==> src/rtl/mmio_axil_master.sv <==
// rtl/mmio_axil_master.sv - single-outstanding MMIO request/response to AXI4-Lite master bridge
// AW and W are issued together; a response-wait timeout forces an error response from a hung slave.
module mmio_axil_master #(
    parameter int AW      = 32,
    parameter int DW      = 64,
    parameter int TIMEOUT = 1024
) (
    input  logic            CLK,
    input  logic            RSTn,
    input  logic            REQ_VALID,
    output logic            REQ_READY,
    input  logic            REQ_WEN,
    input  logic [AW-1:0]   REQ_ADDR,
    input  logic [DW-1:0]   REQ_WDATA,
    input  logic [DW/8-1:0] REQ_WSTRB,
    output logic            RSP_VALID,
    input  logic            RSP_READY,
    output logic [DW-1:0]   RSP_RDATA,
    output logic            RSP_ERR,
    output logic            TIMEOUT_ERR,
    output logic [AW-1:0]   M_AWADDR,
    output logic            M_AWVALID,
    input  logic            M_AWREADY,
    output logic [DW-1:0]   M_WDATA,
    output logic [DW/8-1:0] M_WSTRB,
    output logic            M_WVALID,
    input  logic            M_WREADY,
    input  logic [1:0]      M_BRESP,
    input  logic            M_BVALID,
    output logic            M_BREADY,
    output logic [AW-1:0]   M_ARADDR,
    output logic            M_ARVALID,
    input  logic            M_ARREADY,
    input  logic [DW-1:0]   M_RDATA,
    input  logic [1:0]      M_RRESP,
    input  logic            M_RVALID,
    output logic            M_RREADY
);

    localparam int              SW         = DW / 8;
    localparam int              CW         = (TIMEOUT < 1) ? 1 : $clog2(TIMEOUT + 1);
    localparam bit              TIMEOUT_EN = (TIMEOUT > 0);
    localparam logic [CW-1:0]   CNT_LAST   = (TIMEOUT < 1) ? '0 : CW'(TIMEOUT - 1);
    localparam logic [CW-1:0]   CNT_MAX    = '1;

    typedef enum logic [2:0] {
        S_IDLE,
        S_WR,
        S_WB,
        S_RD_A,
        S_RD_R,
        S_RSP
    } state_t;

    state_t          state_q, state_d;
    logic [AW-1:0]   addr_q, addr_d;
    logic [DW-1:0]   wdata_q, wdata_d;
    logic [SW-1:0]   wstrb_q, wstrb_d;
    logic            wen_q, wen_d;
    logic            awv_q, awv_d;
    logic            wv_q, wv_d;
    logic            arv_q, arv_d;
    logic [DW-1:0]   rdata_q, rdata_d;
    logic            err_q, err_d;
    logic            tmo_q, tmo_d;
    logic [CW-1:0]   cnt_q, cnt_d;

    always_ff @(posedge CLK or negedge RSTn) begin
        if (!RSTn) begin
            state_q <= S_IDLE;
            addr_q  <= '0;
            wdata_q <= '0;
            wstrb_q <= '0;
            wen_q   <= 1'b0;
            awv_q   <= 1'b0;
            wv_q    <= 1'b0;
            arv_q   <= 1'b0;
            rdata_q <= '0;
            err_q   <= 1'b0;
            tmo_q   <= 1'b0;
            cnt_q   <= '0;
        end else begin
            state_q <= state_d;
            addr_q  <= addr_d;
            wdata_q <= wdata_d;
            wstrb_q <= wstrb_d;
            wen_q   <= wen_d;
            awv_q   <= awv_d;
            wv_q    <= wv_d;
            arv_q   <= arv_d;
            rdata_q <= rdata_d;
            err_q   <= err_d;
            tmo_q   <= tmo_d;
            cnt_q   <= cnt_d;
        end
    end

    always_comb begin
        state_d = state_q;
        addr_d  = addr_q;
        wdata_d = wdata_q;
        wstrb_d = wstrb_q;
        wen_d   = wen_q;
        awv_d   = awv_q;
        wv_d    = wv_q;
        arv_d   = arv_q;
        rdata_d = rdata_q;
        err_d   = err_q;
        tmo_d   = tmo_q;
        cnt_d   = cnt_q;
        case (state_q)
            S_IDLE: begin
                if (REQ_VALID) begin
                    addr_d  = REQ_ADDR;
                    wdata_d = REQ_WDATA;
                    wstrb_d = REQ_WSTRB;
                    wen_d   = REQ_WEN;
                    if (REQ_WEN) begin
                        state_d = S_WR;
                        awv_d   = 1'b1;
                        wv_d    = 1'b1;
                    end else begin
                        state_d = S_RD_A;
                        arv_d   = 1'b1;
                    end
                end
            end
            S_WR: begin
                // Each channel retires independently; leave only once both have handshaken.
                if (awv_q && M_AWREADY) awv_d = 1'b0;
                if (wv_q && M_WREADY)   wv_d  = 1'b0;
                if (!awv_d && !wv_d) begin
                    state_d = S_WB;
                    cnt_d   = '0;
                end
            end
            S_WB: begin
                if (M_BVALID) begin
                    err_d   = (M_BRESP != 2'b00);
                    rdata_d = '0;
                    state_d = S_RSP;
                end else if (TIMEOUT_EN && cnt_q == CNT_LAST) begin
                    err_d   = 1'b1;
                    rdata_d = '0;
                    tmo_d   = 1'b1;
                    state_d = S_RSP;
                end else if (cnt_q != CNT_MAX) begin
                    cnt_d = cnt_q + CW'(1);
                end
            end
            S_RD_A: begin
                if (M_ARREADY) begin
                    arv_d   = 1'b0;
                    state_d = S_RD_R;
                    cnt_d   = '0;
                end
            end
            S_RD_R: begin
                if (M_RVALID) begin
                    rdata_d = M_RDATA;
                    err_d   = (M_RRESP != 2'b00);
                    state_d = S_RSP;
                end else if (TIMEOUT_EN && cnt_q == CNT_LAST) begin
                    err_d   = 1'b1;
                    rdata_d = '0;
                    tmo_d   = 1'b1;
                    state_d = S_RSP;
                end else if (cnt_q != CNT_MAX) begin
                    cnt_d = cnt_q + CW'(1);
                end
            end
            S_RSP: begin
                if (RSP_READY) state_d = S_IDLE;
            end
            default: state_d = S_IDLE;
        endcase
    end

    // All handshake outputs come from flops, so no request input reaches the AXI side combinationally.
    assign REQ_READY   = (state_q == S_IDLE);
    assign RSP_VALID   = (state_q == S_RSP);
    assign RSP_RDATA   = wen_q ? '0 : rdata_q;
    assign RSP_ERR     = err_q;
    assign TIMEOUT_ERR = tmo_q;
    assign M_AWADDR    = addr_q;
    assign M_AWVALID   = awv_q;
    assign M_WDATA     = wdata_q;
    assign M_WSTRB     = wstrb_q;
    assign M_WVALID    = wv_q;
    assign M_BREADY    = (state_q == S_WB);
    assign M_ARADDR    = addr_q;
    assign M_ARVALID   = arv_q;
    assign M_RREADY    = (state_q == S_RD_R);

endmodule

==> config.mk <==
export PLATFORM = asap7
export DESIGN_NAME = mmio_axil_master
export DESIGN_NICKNAME = d
export VERILOG_FILES = /design/src/rtl/mmio_axil_master.sv
export SDC_FILE = /design/constraint.sdc
export NUM_CORES = 1
export LEC_CHECK = 0
export BUFFER_PORTS_ARGS = -buffer_cell BUFx2_ASAP7_75t_R
export CAP_MARGIN = 25
export CELL_PAD_IN_SITES_DETAIL_PLACEMENT = 1
export CELL_PAD_IN_SITES_GLOBAL_PLACEMENT = 1
export CORE_ASPECT_RATIO = 0.75
export CORE_MARGIN = 1.2
export CORE_UTILIZATION = 39
export CORNER = BC
export DETAILED_ROUTE_END_ITERATION = 8
export PLACE_DENSITY_LB_ADDON = 0.1
export REMOVE_ABC_BUFFERS = 1
export SETUP_SLACK_MARGIN = 40.0
export SLEW_MARGIN = 20
export SYNTH_ARGS = -nofsm -noshare
export SYNTH_HDL_FRONTEND = slang
export SYNTH_SLANG_ARGS = --single-unit
==> constraint.sdc <==
# times in ps, capacitances in fF
create_clock -name CLK -period 260 [get_ports CLK]
set_input_delay 52 -clock CLK [delete_from_list [all_inputs] [get_ports CLK]]
set_output_delay 52 -clock CLK [all_outputs]
set_load 1 [all_outputs]
==> flow_summary.ini, run 1 <==
[die]
die_w_um = 23.39
die_y_um = 18.15
dieArea_um2 = 424.5
start_util_pct = 39.98
ioPinCount = 391
num_rows = 57
core_um2 = 322.5

[status]
status = complete, no violations

[placement]
placed_area_um2 = 165.0
place_congestion = 0.5583
io_buffers = 390
hpwl_um = 2759

[synthesis]
synth_area_um2 = 128.9
synth.distinct_cells = 34
syn_inst = 900
synth_seq_area_share_pct = 55.28
ys_warn_count = 1
synth-seq-cells = 188
yosysTopAreaCellShare_pct = 55.28
netlist_top_cells_area = DFFASRHQNx1, AO21x1, NOR2x1
syn_avg_cell_area_um2 = 0.1433
yosys.area.top_type = DFFASRHQNx1

[pwr]
p_total_mw = 6.088
clkPwrFrac_pct = 15.8
p_int_mw = 3.939
p_sw_share_pct = 35.29
sequentialPowerShare_pct = 31.3
p_per_area_mw_per_mm2 = 30720
p_comb_share_pct = 52.8
vdd_drop_max_uv = 9944
p_switching_mw = 2.148
power.leakage_nw = 105.3

[cts]
cts_buffers = 17
clkTransAtPathRegs_ps = 14
cts_root_buffer = BUFx4
cts_htree_levels = 4
clock_sinks = 188
cts_tree = built
insertion_delay_ps = 64
clockBufferDepth = 2

[worst_setup_path]
slowest_delay_ps = 49
worstSetupEndpointType = output pin
cp.required_ps = 208
crit_type = reg2out
startpoint_type = flip-flop
path_buf_inv = 4
path_delay_family = buffers and inverters
cp.arrival_ps = 191
crit_fanout = 8
slowest_stage = DFFASRHQNx1
path_cells = BUFx3 -> BUFx6f -> BUFx12f -> AND2x4 -> BUFx6f
crit_top_cell = BUFx6f

[cells_and_area]
mostFrequentLayoutCells = BUFx2, DFFASRHQNx1, TIEHIx1
design_area_um2 = 198.2
final_common_cell = BUFx2
nets = 1847
fillers = 2506
areaGrowthSynthToFinish_pct = 53.71
drive_gt1_share_pct = 46.42
final_core_util_pct = 61.46
antenna_cells = 0

[drt]
drc = 0
wire_per_inst_um = 2.411
drt_iter0_drc = 339
dr_wl_m3_um = 2012
routed_wirelength_um = 4321
wl_m2_um = 1482
m4_length_um = 578
viasPerCell = 6.494
first_pass_iters = 4
ant_nets = 0
vias = 11640

[global_route]
grt_pass1_wl_um = 6165
grt_start_max_net_pins = 58
grtUsageTotal_pct = 11.54
grt_overflow = 0
grt_pass1_vias = 10820

[timing]
slew_headroom_pct = 58.02
period_minus_slack_ps = 243.2
rsz0062_at_grt = yes
whs_ps = 3.599
fmax_mhz = 4112
drv_slew = 0
tightestPinTransition_ps = 134.3
period_share_pct = 93.52
setup_viol = 0
hold_viol_final = 0
clock_skew_ps = 4.049

[job]
maxCapViolCount = 0

[worst_hold_path]
hold_class = in2reg
[cell families after synthesis]
group / after synthesis / share of synthesized area (%)
and+or+nand+nor: 225 / 15.73
AOI/OAI and AO/OA: 210 / 16.82
other: 1 / 0.03393
DFF: 188 / 55.28
xor gates and xnor gates: 2 / 0.2601
buffers and inverters: 274 / 11.89
[sequential cells by signal (all words and copies together) (netlist names)]
signal	count
wen_q	1
state_q	3
RSP_ERR	1
M_ARVALID	1
M_WVALID	1
M_WSTRB	8
rdata_q	64
TIMEOUT_ERR	1
cnt_q	11
M_ARADDR	32
M_AWVALID	1
M_WDATA	64
[metrics by stage]
stage,setup WS [ps],std cells,setup TNS [ps]
finish,16.84,1792,0
global route,8.961,1792,0
CTS,15.30,1733,0
detailed placement,31.90,1532,0
global placement,36.94,1532,0
floorplan,-185.5,1000,-24307
[cell usage after synthesis (all sizes together)]
master,count
AOI221,1
OR4,7
OA211,2
NAND2,10
AO32,65
AND5,2
OR3,9
XNOR2,1
AO221,2
OA31,1
AO31,1
AND2,72
NOR2,109
OA21,8
AND4,1
AO21,114
NOR3,1
OA33,1
OAI21,5
AND3,14
INV,187
AOI21,5
TIEHI,1
DFFASRHQN,188
BUF,87
OAI22,2
AOI211,3
XOR2,1
[path summary, 6_finish.rpt]
path,start,cells past startpoint,slack (ps),end
setup / recovery,wen_q$_DFFE_PN0P_,5,17,RSP_RDATA[17]
hold / removal,M_RDATA[31],2,4,rdata_q[31]$_DFFE_PN0P_
setup reg to reg,state_q[0]$_DFFE_PN0P_,10,21,rdata_q[10]$_DFFE_PN0P_
hold reg to reg,TIMEOUT_ERR$_DFFE_PN0P_,1,37,TIMEOUT_ERR$_DFFE_PN0P_
max in group asynchronous,RSTn,3,154,M_WDATA[13]$_DFFE_PN0P_
min in group asynchronous,RSTn,2,13,M_WDATA[0]$_DFFE_PN0P_
[timing repair]
item | in CTS | in global routing
resized for setup | 148 | 82
endpoints found under the hold margin | 128 | 35
setup endpoints to repair | 177 | 225
setup buffers | 26 | 20
cloned | 15 | 5
pin swaps | 26 | 91
hold buffers | 128 | 34
[metal layers]
metal  track usage, %  vias to the layer above  part of all wire (%)
M1                  -                     4184                     -
M2              24.70                     6239                    34
M3              21.18                      954                    47
M4              6.694                      261                    13
M5              4.692                        0                   5.7
M6                  0                        0                     0
M7                  0                        -                     0
[power by group through the flow]
| stage | sequential, mW | clock [mW] | combinational (mW) |
|---|---|---|---|
| 6_report | 1.91 | 0.963 | 3.22 |
| 5_1_grt | 1.93 | 1.00 | 3.37 |
| 4_1_cts | 1.90 | 0.969 | 2.94 |
| 3_5_place_dp | 1.92 | 0 | 2.48 |
| 3_3_place_gp | 1.92 | 0 | 2.44 |
| 2_1_floorplan | 1.95 | 0 | 1.59 |
[area by class of cell]
class	instances	area, µm²	share of cell area [%]
tap	114	3.324	1.677
tie	188	8.223	4.149
multi-input combinational	440	46.16	23.29
inverter	187	8.252	4.164
clock inverter	7	0.5686	0.2869
clock buffer	25	4.957	2.501
sequential	188	71.27	35.96
timing repair buffer	643	55.43	27.97
No activity file was read; power rests on OpenSTA's default activity.
==> run 2: changes to the inputs <==
--- a/config.mk
+++ b/config.mk
@@ -13,11 +13,11 @@
 export CORE_MARGIN = 1.2
 export CORE_UTILIZATION = 39
 export CORNER = BC
+export CTS_BUF_LIST = BUFx2_ASAP7_75t_R
 export DETAILED_ROUTE_END_ITERATION = 8
 export PLACE_DENSITY_LB_ADDON = 0.1
 export REMOVE_ABC_BUFFERS = 1
 export SETUP_SLACK_MARGIN = 40.0
-export SLEW_MARGIN = 20
 export SYNTH_ARGS = -nofsm -noshare
 export SYNTH_HDL_FRONTEND = slang
 export SYNTH_SLANG_ARGS = --single-unit
==> run 2 against run 1 <==
Effect of this change: clock power shrank 46%; hold slack gained 2.9 ps; largest power group unchanged; sequential power up 5%; combinational power up 22%; maximum frequency fell by 4.7%; global-route usage grew 0.46 points; clock skew rose by 2.7 ps.
==> flow_summary.ini, run 2 (synthesized netlist as in run 1, its figures left out) <==
[status]
status = complete, no violations

[die]
start_util_pct = 39.98
num_rows = 57
die_y_um = 18.15
core_um2 = 322.5
ioPinCount = 391
die_w_um = 23.39
dieArea_um2 = 424.5

[timing]
whs_ps = 6.490
rsz0062_at_grt = yes
hold_viol_final = 0
period_minus_slack_ps = 255.2
timing.setup.tns_ps = 0
slew_headroom_pct = 57.48
period_share_pct = 98.15
setup_viol = 0
clock_skew_ps = 6.797
fmax_mhz = 3919
drv_slew = 0
tightestPinTransition_ps = 136.1

[cts]
clock_sinks = 188
clockBufferDepth = 2
cts_buffers = 17
insertion_delay_ps = 67
cts_root_buffer = BUFx2
clkTransAtPathRegs_ps = 38
cts_tree = built
cts_htree_levels = 4

[placement]
io_buffers = 390
place_congestion = 0.5583
hpwl_um = 2759

[drt]
ant_nets = 0
drc = 0
m4_length_um = 690
dr_wl_m3_um = 2694
drt_iter0_drc = 275
viasPerCell = 6.772
vias = 13140
routed_wirelength_um = 5375
first_pass_iters = 4
wire_per_inst_um = 2.769
top_layer_used = M5
wl_m2_um = 1710

[worst_setup_path]
cp.required_ps = 208
crit_fanout = 12
worstSetupEndpointType = output pin
startpoint_type = flip-flop
cp.arrival_ps = 203
crit_type = reg2out

[cells_and_area]
areaGrowthSynthToFinish_pct = 69.18
drive_gt1_share_pct = 54.57
final_common_cell = BUFx2
mostFrequentLayoutCells = BUFx2, DFFASRHQNx1, TIEHIx1
antenna_cells = 0
nets = 1996

[global_route]
grtUsageTotal_pct = 12.00
grt_pass1_vias = 11350
grt_start_max_net_pins = 58
grt_overflow = 0
grt_pass1_wl_um = 6440

[pwr]
vdd_drop_max_uv = 9686
power.leakage_nw = 124.9
p_per_area_mw_per_mm2 = 29610

[job]
maxCapViolCount = 0

[worst_hold_path]
hold_class = in2async
## run 2: critical path, cell delays in order, from the launching register on
cell and delay, ps:
DFFASRHQNx1 51, NAND2x1 19, NOR2x1 17, BUFx12 23
BUFx6f 18
## run 2: through the flow
step	worst slack, ps	instance area (µm²)	total power [mW]	instances	util (%)
after floorplan	-185.5	130.0	3.538	1000	-
after global placement	36.94	165.0	4.367	1532	51.16
after detailed placement	31.90	165.0	4.398	1532	51.16
after CTS	1.534	195.5	5.608	1782	60.62
after global routing	-4.359	218.1	6.656	1941	67.65
final	4.817	218.1	6.459	1941	67.65
## run 2: cell type report
type,instances,area (µm²)
Fill cell,2534,104.3
Timing Repair Buffer,791,73.26
Sequential cell,188,71.27
Multi-Input combinational cell,441,51.47
Inverter,187,8.296
Tie cell,188,8.223
Tap cell,114,3.324
Clock buffer,18,1.312
Clock inverter,14,0.9769
## run 2: where the power goes
| group | switching (mW) | internal, mW |
|---|---|---|
| sequential | 0.399 | 1.60 |
| clock | 0.398 | 0.122 |
| combinational | 1.69 | 2.25 |
| total | 2.48 | 3.97 |
## run 2: path summary, 6_finish.rpt
kind | from | to | slack [ps] | cells after the start
hold reg to reg | TIMEOUT_ERR$_DFFE_PN0P_ | TIMEOUT_ERR$_DFFE_PN0P_ | 40 | 1
hold / removal | RSTn | M_WDATA[0]$_DFFE_PN0P_ | 6 | 2
min in group CLK | REQ_WDATA[7] | M_WDATA[7]$_DFFE_PN0P_ | 8 | 3
setup reg to reg | state_q[1]$_DFFE_PN0P_ | state_q[2]$_DFFE_PN0P_ | 9 | 11
setup / recovery | state_q[0]$_DFFE_PN0P_ | M_RREADY | 5 | 4
max in group asynchronous | RSTn | M_ARADDR[2]$_DFFE_PN0P_ | 155 | 3
## run 2: routing by layer
| metal | vias up | track usage [%] |
|---|---|---|
| M2 | 7160 | 25.75 |
| M4 | 281 | 5.913 |
| M7 | - | 0 |
| M5 | 0 | 4.280 |
| M6 | 0 | 0 |
| M1 | 4483 | - |
| M3 | 1220 | 23.24 |
## run 2: repair_timing
action	CTS	global route
pin swaps	33	103
cloned	14	26
hold buffers	171	93
endpoints found under the hold margin	177	96
setup buffers	33	40
resized for setup	273	186
setup endpoints to repair	194	236
==> run 3: changes to the inputs <==
--- a/config.mk
+++ b/config.mk
@@ -11,7 +11,7 @@
 export CELL_PAD_IN_SITES_GLOBAL_PLACEMENT = 1
 export CORE_ASPECT_RATIO = 0.75
 export CORE_MARGIN = 1.2
-export CORE_UTILIZATION = 39
+export CORE_UTILIZATION = 36
 export CORNER = BC
 export CTS_BUF_LIST = BUFx2_ASAP7_75t_R
 export DETAILED_ROUTE_END_ITERATION = 8
==> constraint.sdc (replaced) <==
# times in ps, capacitances in fF
create_clock -name CLK -period 230 [get_ports CLK]
set_input_delay 46 -clock CLK [delete_from_list [all_inputs] [get_ports CLK]]
set_output_delay 46 -clock CLK [all_outputs]
set_load 1 [all_outputs]
==> run 3 against run 2 <==
Effect of this change: the run now ends with setup timing unresolved; total power up 15%; sequential power up 7%; setup slack worse by 23 ps; first-iteration DRC count up 12%; final area up 2.7%; critical endpoint is now cnt_q[7]$_DFFE_PN0P_; sequential share of layout area down 0.87 points.
==> flow_summary.ini, run 3 (synthesized netlist as in run 1, its figures left out) <==
[status]
status = finished with violations
failed_checks = setup timing

[global_route]
grt_overflow = 0
grt_pass1_vias = 12230
grt_start_max_net_pins = 66
grtUsageTotal_pct = 11.97
grt_pass1_wl_um = 6832

[worst_setup_path]
r2r-end = cnt_q[7]$_DFFE_PN0P_
crit_type = reg2reg
cp.required_ps = 280
worstSetupEndpointType = flip-flop
reg2reg_slack_ps = -19
worstReg2RegStart = state_q[1]$_DFFE_PN0P_
cp.arrival_ps = 299
startpoint_type = flip-flop
worst_r2r_path_depth = 11
crit_fanout = 6

[timing]
tightestPinTransition_ps = 121.5
setup_viol = 137
slew_headroom_pct = 62.03
clock_skew_ps = 7.235
rsz0062_at_grt = yes
drv_slew = 0
period_minus_slack_ps = 248.5
fin_ws_ps = -18.53
fmax_mhz = 4024
hold_viol_final = 0
period_share_pct = 108.1

[die]
dieArea_um2 = 455.7
num_rows = 60
ioPinCount = 391
die_w_um = 24.25
start_util_pct = 36.57
core_um2 = 352.5
die_y_um = 18.79

[drt]
first_pass_iters = 4
drc = 0
routed_wirelength_um = 5212
drt_iter0_drc = 307
viasPerCell = 6.464
vias = 13430
ant_nets = 0
wire_per_inst_um = 2.509

[cells_and_area]
final_common_cell = BUFx2
fillers = 2781
mostFrequentLayoutCells = BUFx2, BUFx3, DFFASRHQNx1, TIEHIx1, INVx1
nets = 2126
areaGrowthSynthToFinish_pct = 73.79
final_core_util_pct = 63.56
instances_no_fill = 2077
drive_gt1_share_pct = 55.29
design_area_um2 = 224.1
antenna_cells = 0

[cts]
clock_sinks = 188
clkTransAtPathRegs_ps = 39
clockBufferDepth = 2
cts_tree = built
cts_buffers = 17
cts_root_buffer = BUFx2
cts_htree_levels = 4
insertion_delay_ps = 67

[pwr]
p_per_area_mw_per_mm2 = 33150
power.leakage_nw = 126.2
vdd_drop_max_uv = 16090
p_total_mw = 7.428

[worst_hold_path]
hold_class = in2async

[placement]
placed_area_um2 = 166.0
dp_cells = 1542
io_buffers = 390
hpwl_um = 2790
place_congestion = 0.5401

[job]
maxCapViolCount = 0
[run 3: cell count changes in the layout (fill, tap and decap cells not counted), moves of 2 or more]
cell | previous run | this run
BUFx4f | 5 | 1
BUFx6f | 116 | 93
BUFx3 | 49 | 249
BUFx12f | 30 | 23
NOR2x1 | 34 | 82
INVx1 | 184 | 182
NOR2x2 | 75 | 27
BUFx2 | 603 | 570
AND2x2 | 5 | 19
AND2x4 | 69 | 53
INVx2 | 8 | 5
INVx5 | 2 | 5
[run 3: stage by stage]
| stage | hold slack, ps | setup slack (ps) | setup TNS (ps) |
|---|---|---|---|
| after floorplan | 29.10 | -215.5 | -29611 |
| after global placement | 37.72 | 19.52 | 0 |
| after detailed placement | 38.09 | 18.09 | 0 |
| after CTS | 0.05815 | -17.91 | -795.5 |
| after global routing | 1.261 | -22.33 | -2195 |
| final | 6.753 | -18.53 | -1123 |
[run 3: worst max-delay path by stage]
stage	start	end	slack, ps	cells after the start
after global placement	state_q[2]$_DFFE_PN0P_	cnt_q[2]$_DFFE_PN0P_	20	7
after floorplan	state_q[1]$_DFFE_PN0P_	M_AWVALID$_DFFE_PN0P_	-216	4
after CTS	state_q[0]$_DFFE_PN0P_	RSP_VALID	-18	4
after detailed placement	state_q[2]$_DFFE_PN0P_	cnt_q[2]$_DFFE_PN0P_	18	7
final	state_q[1]$_DFFE_PN0P_	cnt_q[7]$_DFFE_PN0P_	-19	11
after global routing	state_q[1]$_DFFE_PN0P_	cnt_q[7]$_DFFE_PN0P_	-22	11
[run 3: critical path: stages, from the launching register on]
cell and delay, ps:
DFFASRHQNx1 49, BUFx6f 18, BUFx12f 14, BUFx12f 13
BUFx6f 12, BUFx12f 12, OA21x2 16, OA21x2 20
AOI21x1 20, BUFx6f 19, AO31x2 16, AND3x1 18
[run 3: final cells by class]
cell class / count / area (µm²) / area share (%)
clock buffer: 18 / 1.312 / 0.5856
clock inverter: 14 / 1.385 / 0.6182
inverter: 187 / 8.340 / 3.722
multi-input combinational: 438 / 47.40 / 21.15
sequential: 188 / 71.27 / 31.81
tap: 120 / 3.499 / 1.562
tie: 188 / 8.223 / 3.670
timing repair buffer: 924 / 82.64 / 36.88
[run 3: metal layers]
layer | share of wire [%] | GRT usage, % | up-vias | wire length (µm)
M6 | 0 | 0 | 0 | 0
M1 | - | - | 4740 | -
M4 | 11 | 4.792 | 296 | 554
M7 | 0 | 0 | - | 0
M5 | 5.5 | 3.824 | 0 | 286
M2 | 33 | 25.55 | 7322 | 1723
M3 | 51 | 24.56 | 1067 | 2647
[run 3: repair_timing]
item                                    4_1_cts  5_1_grt
pin swaps                                    86       22
endpoints found under the hold margin       214       26
endpoints found under the setup margin      381      389
setup buffers                                38       98
resized for setup                           276      174
cloned                                       17        5
hold buffers                                319       26
[run 3: power breakdown]
group          switching [mW]  total [mW]  internal [mW]
Sequential              0.331        2.14           1.81
Combinational            1.93        4.66           2.74
Clock                   0.473       0.623          0.150
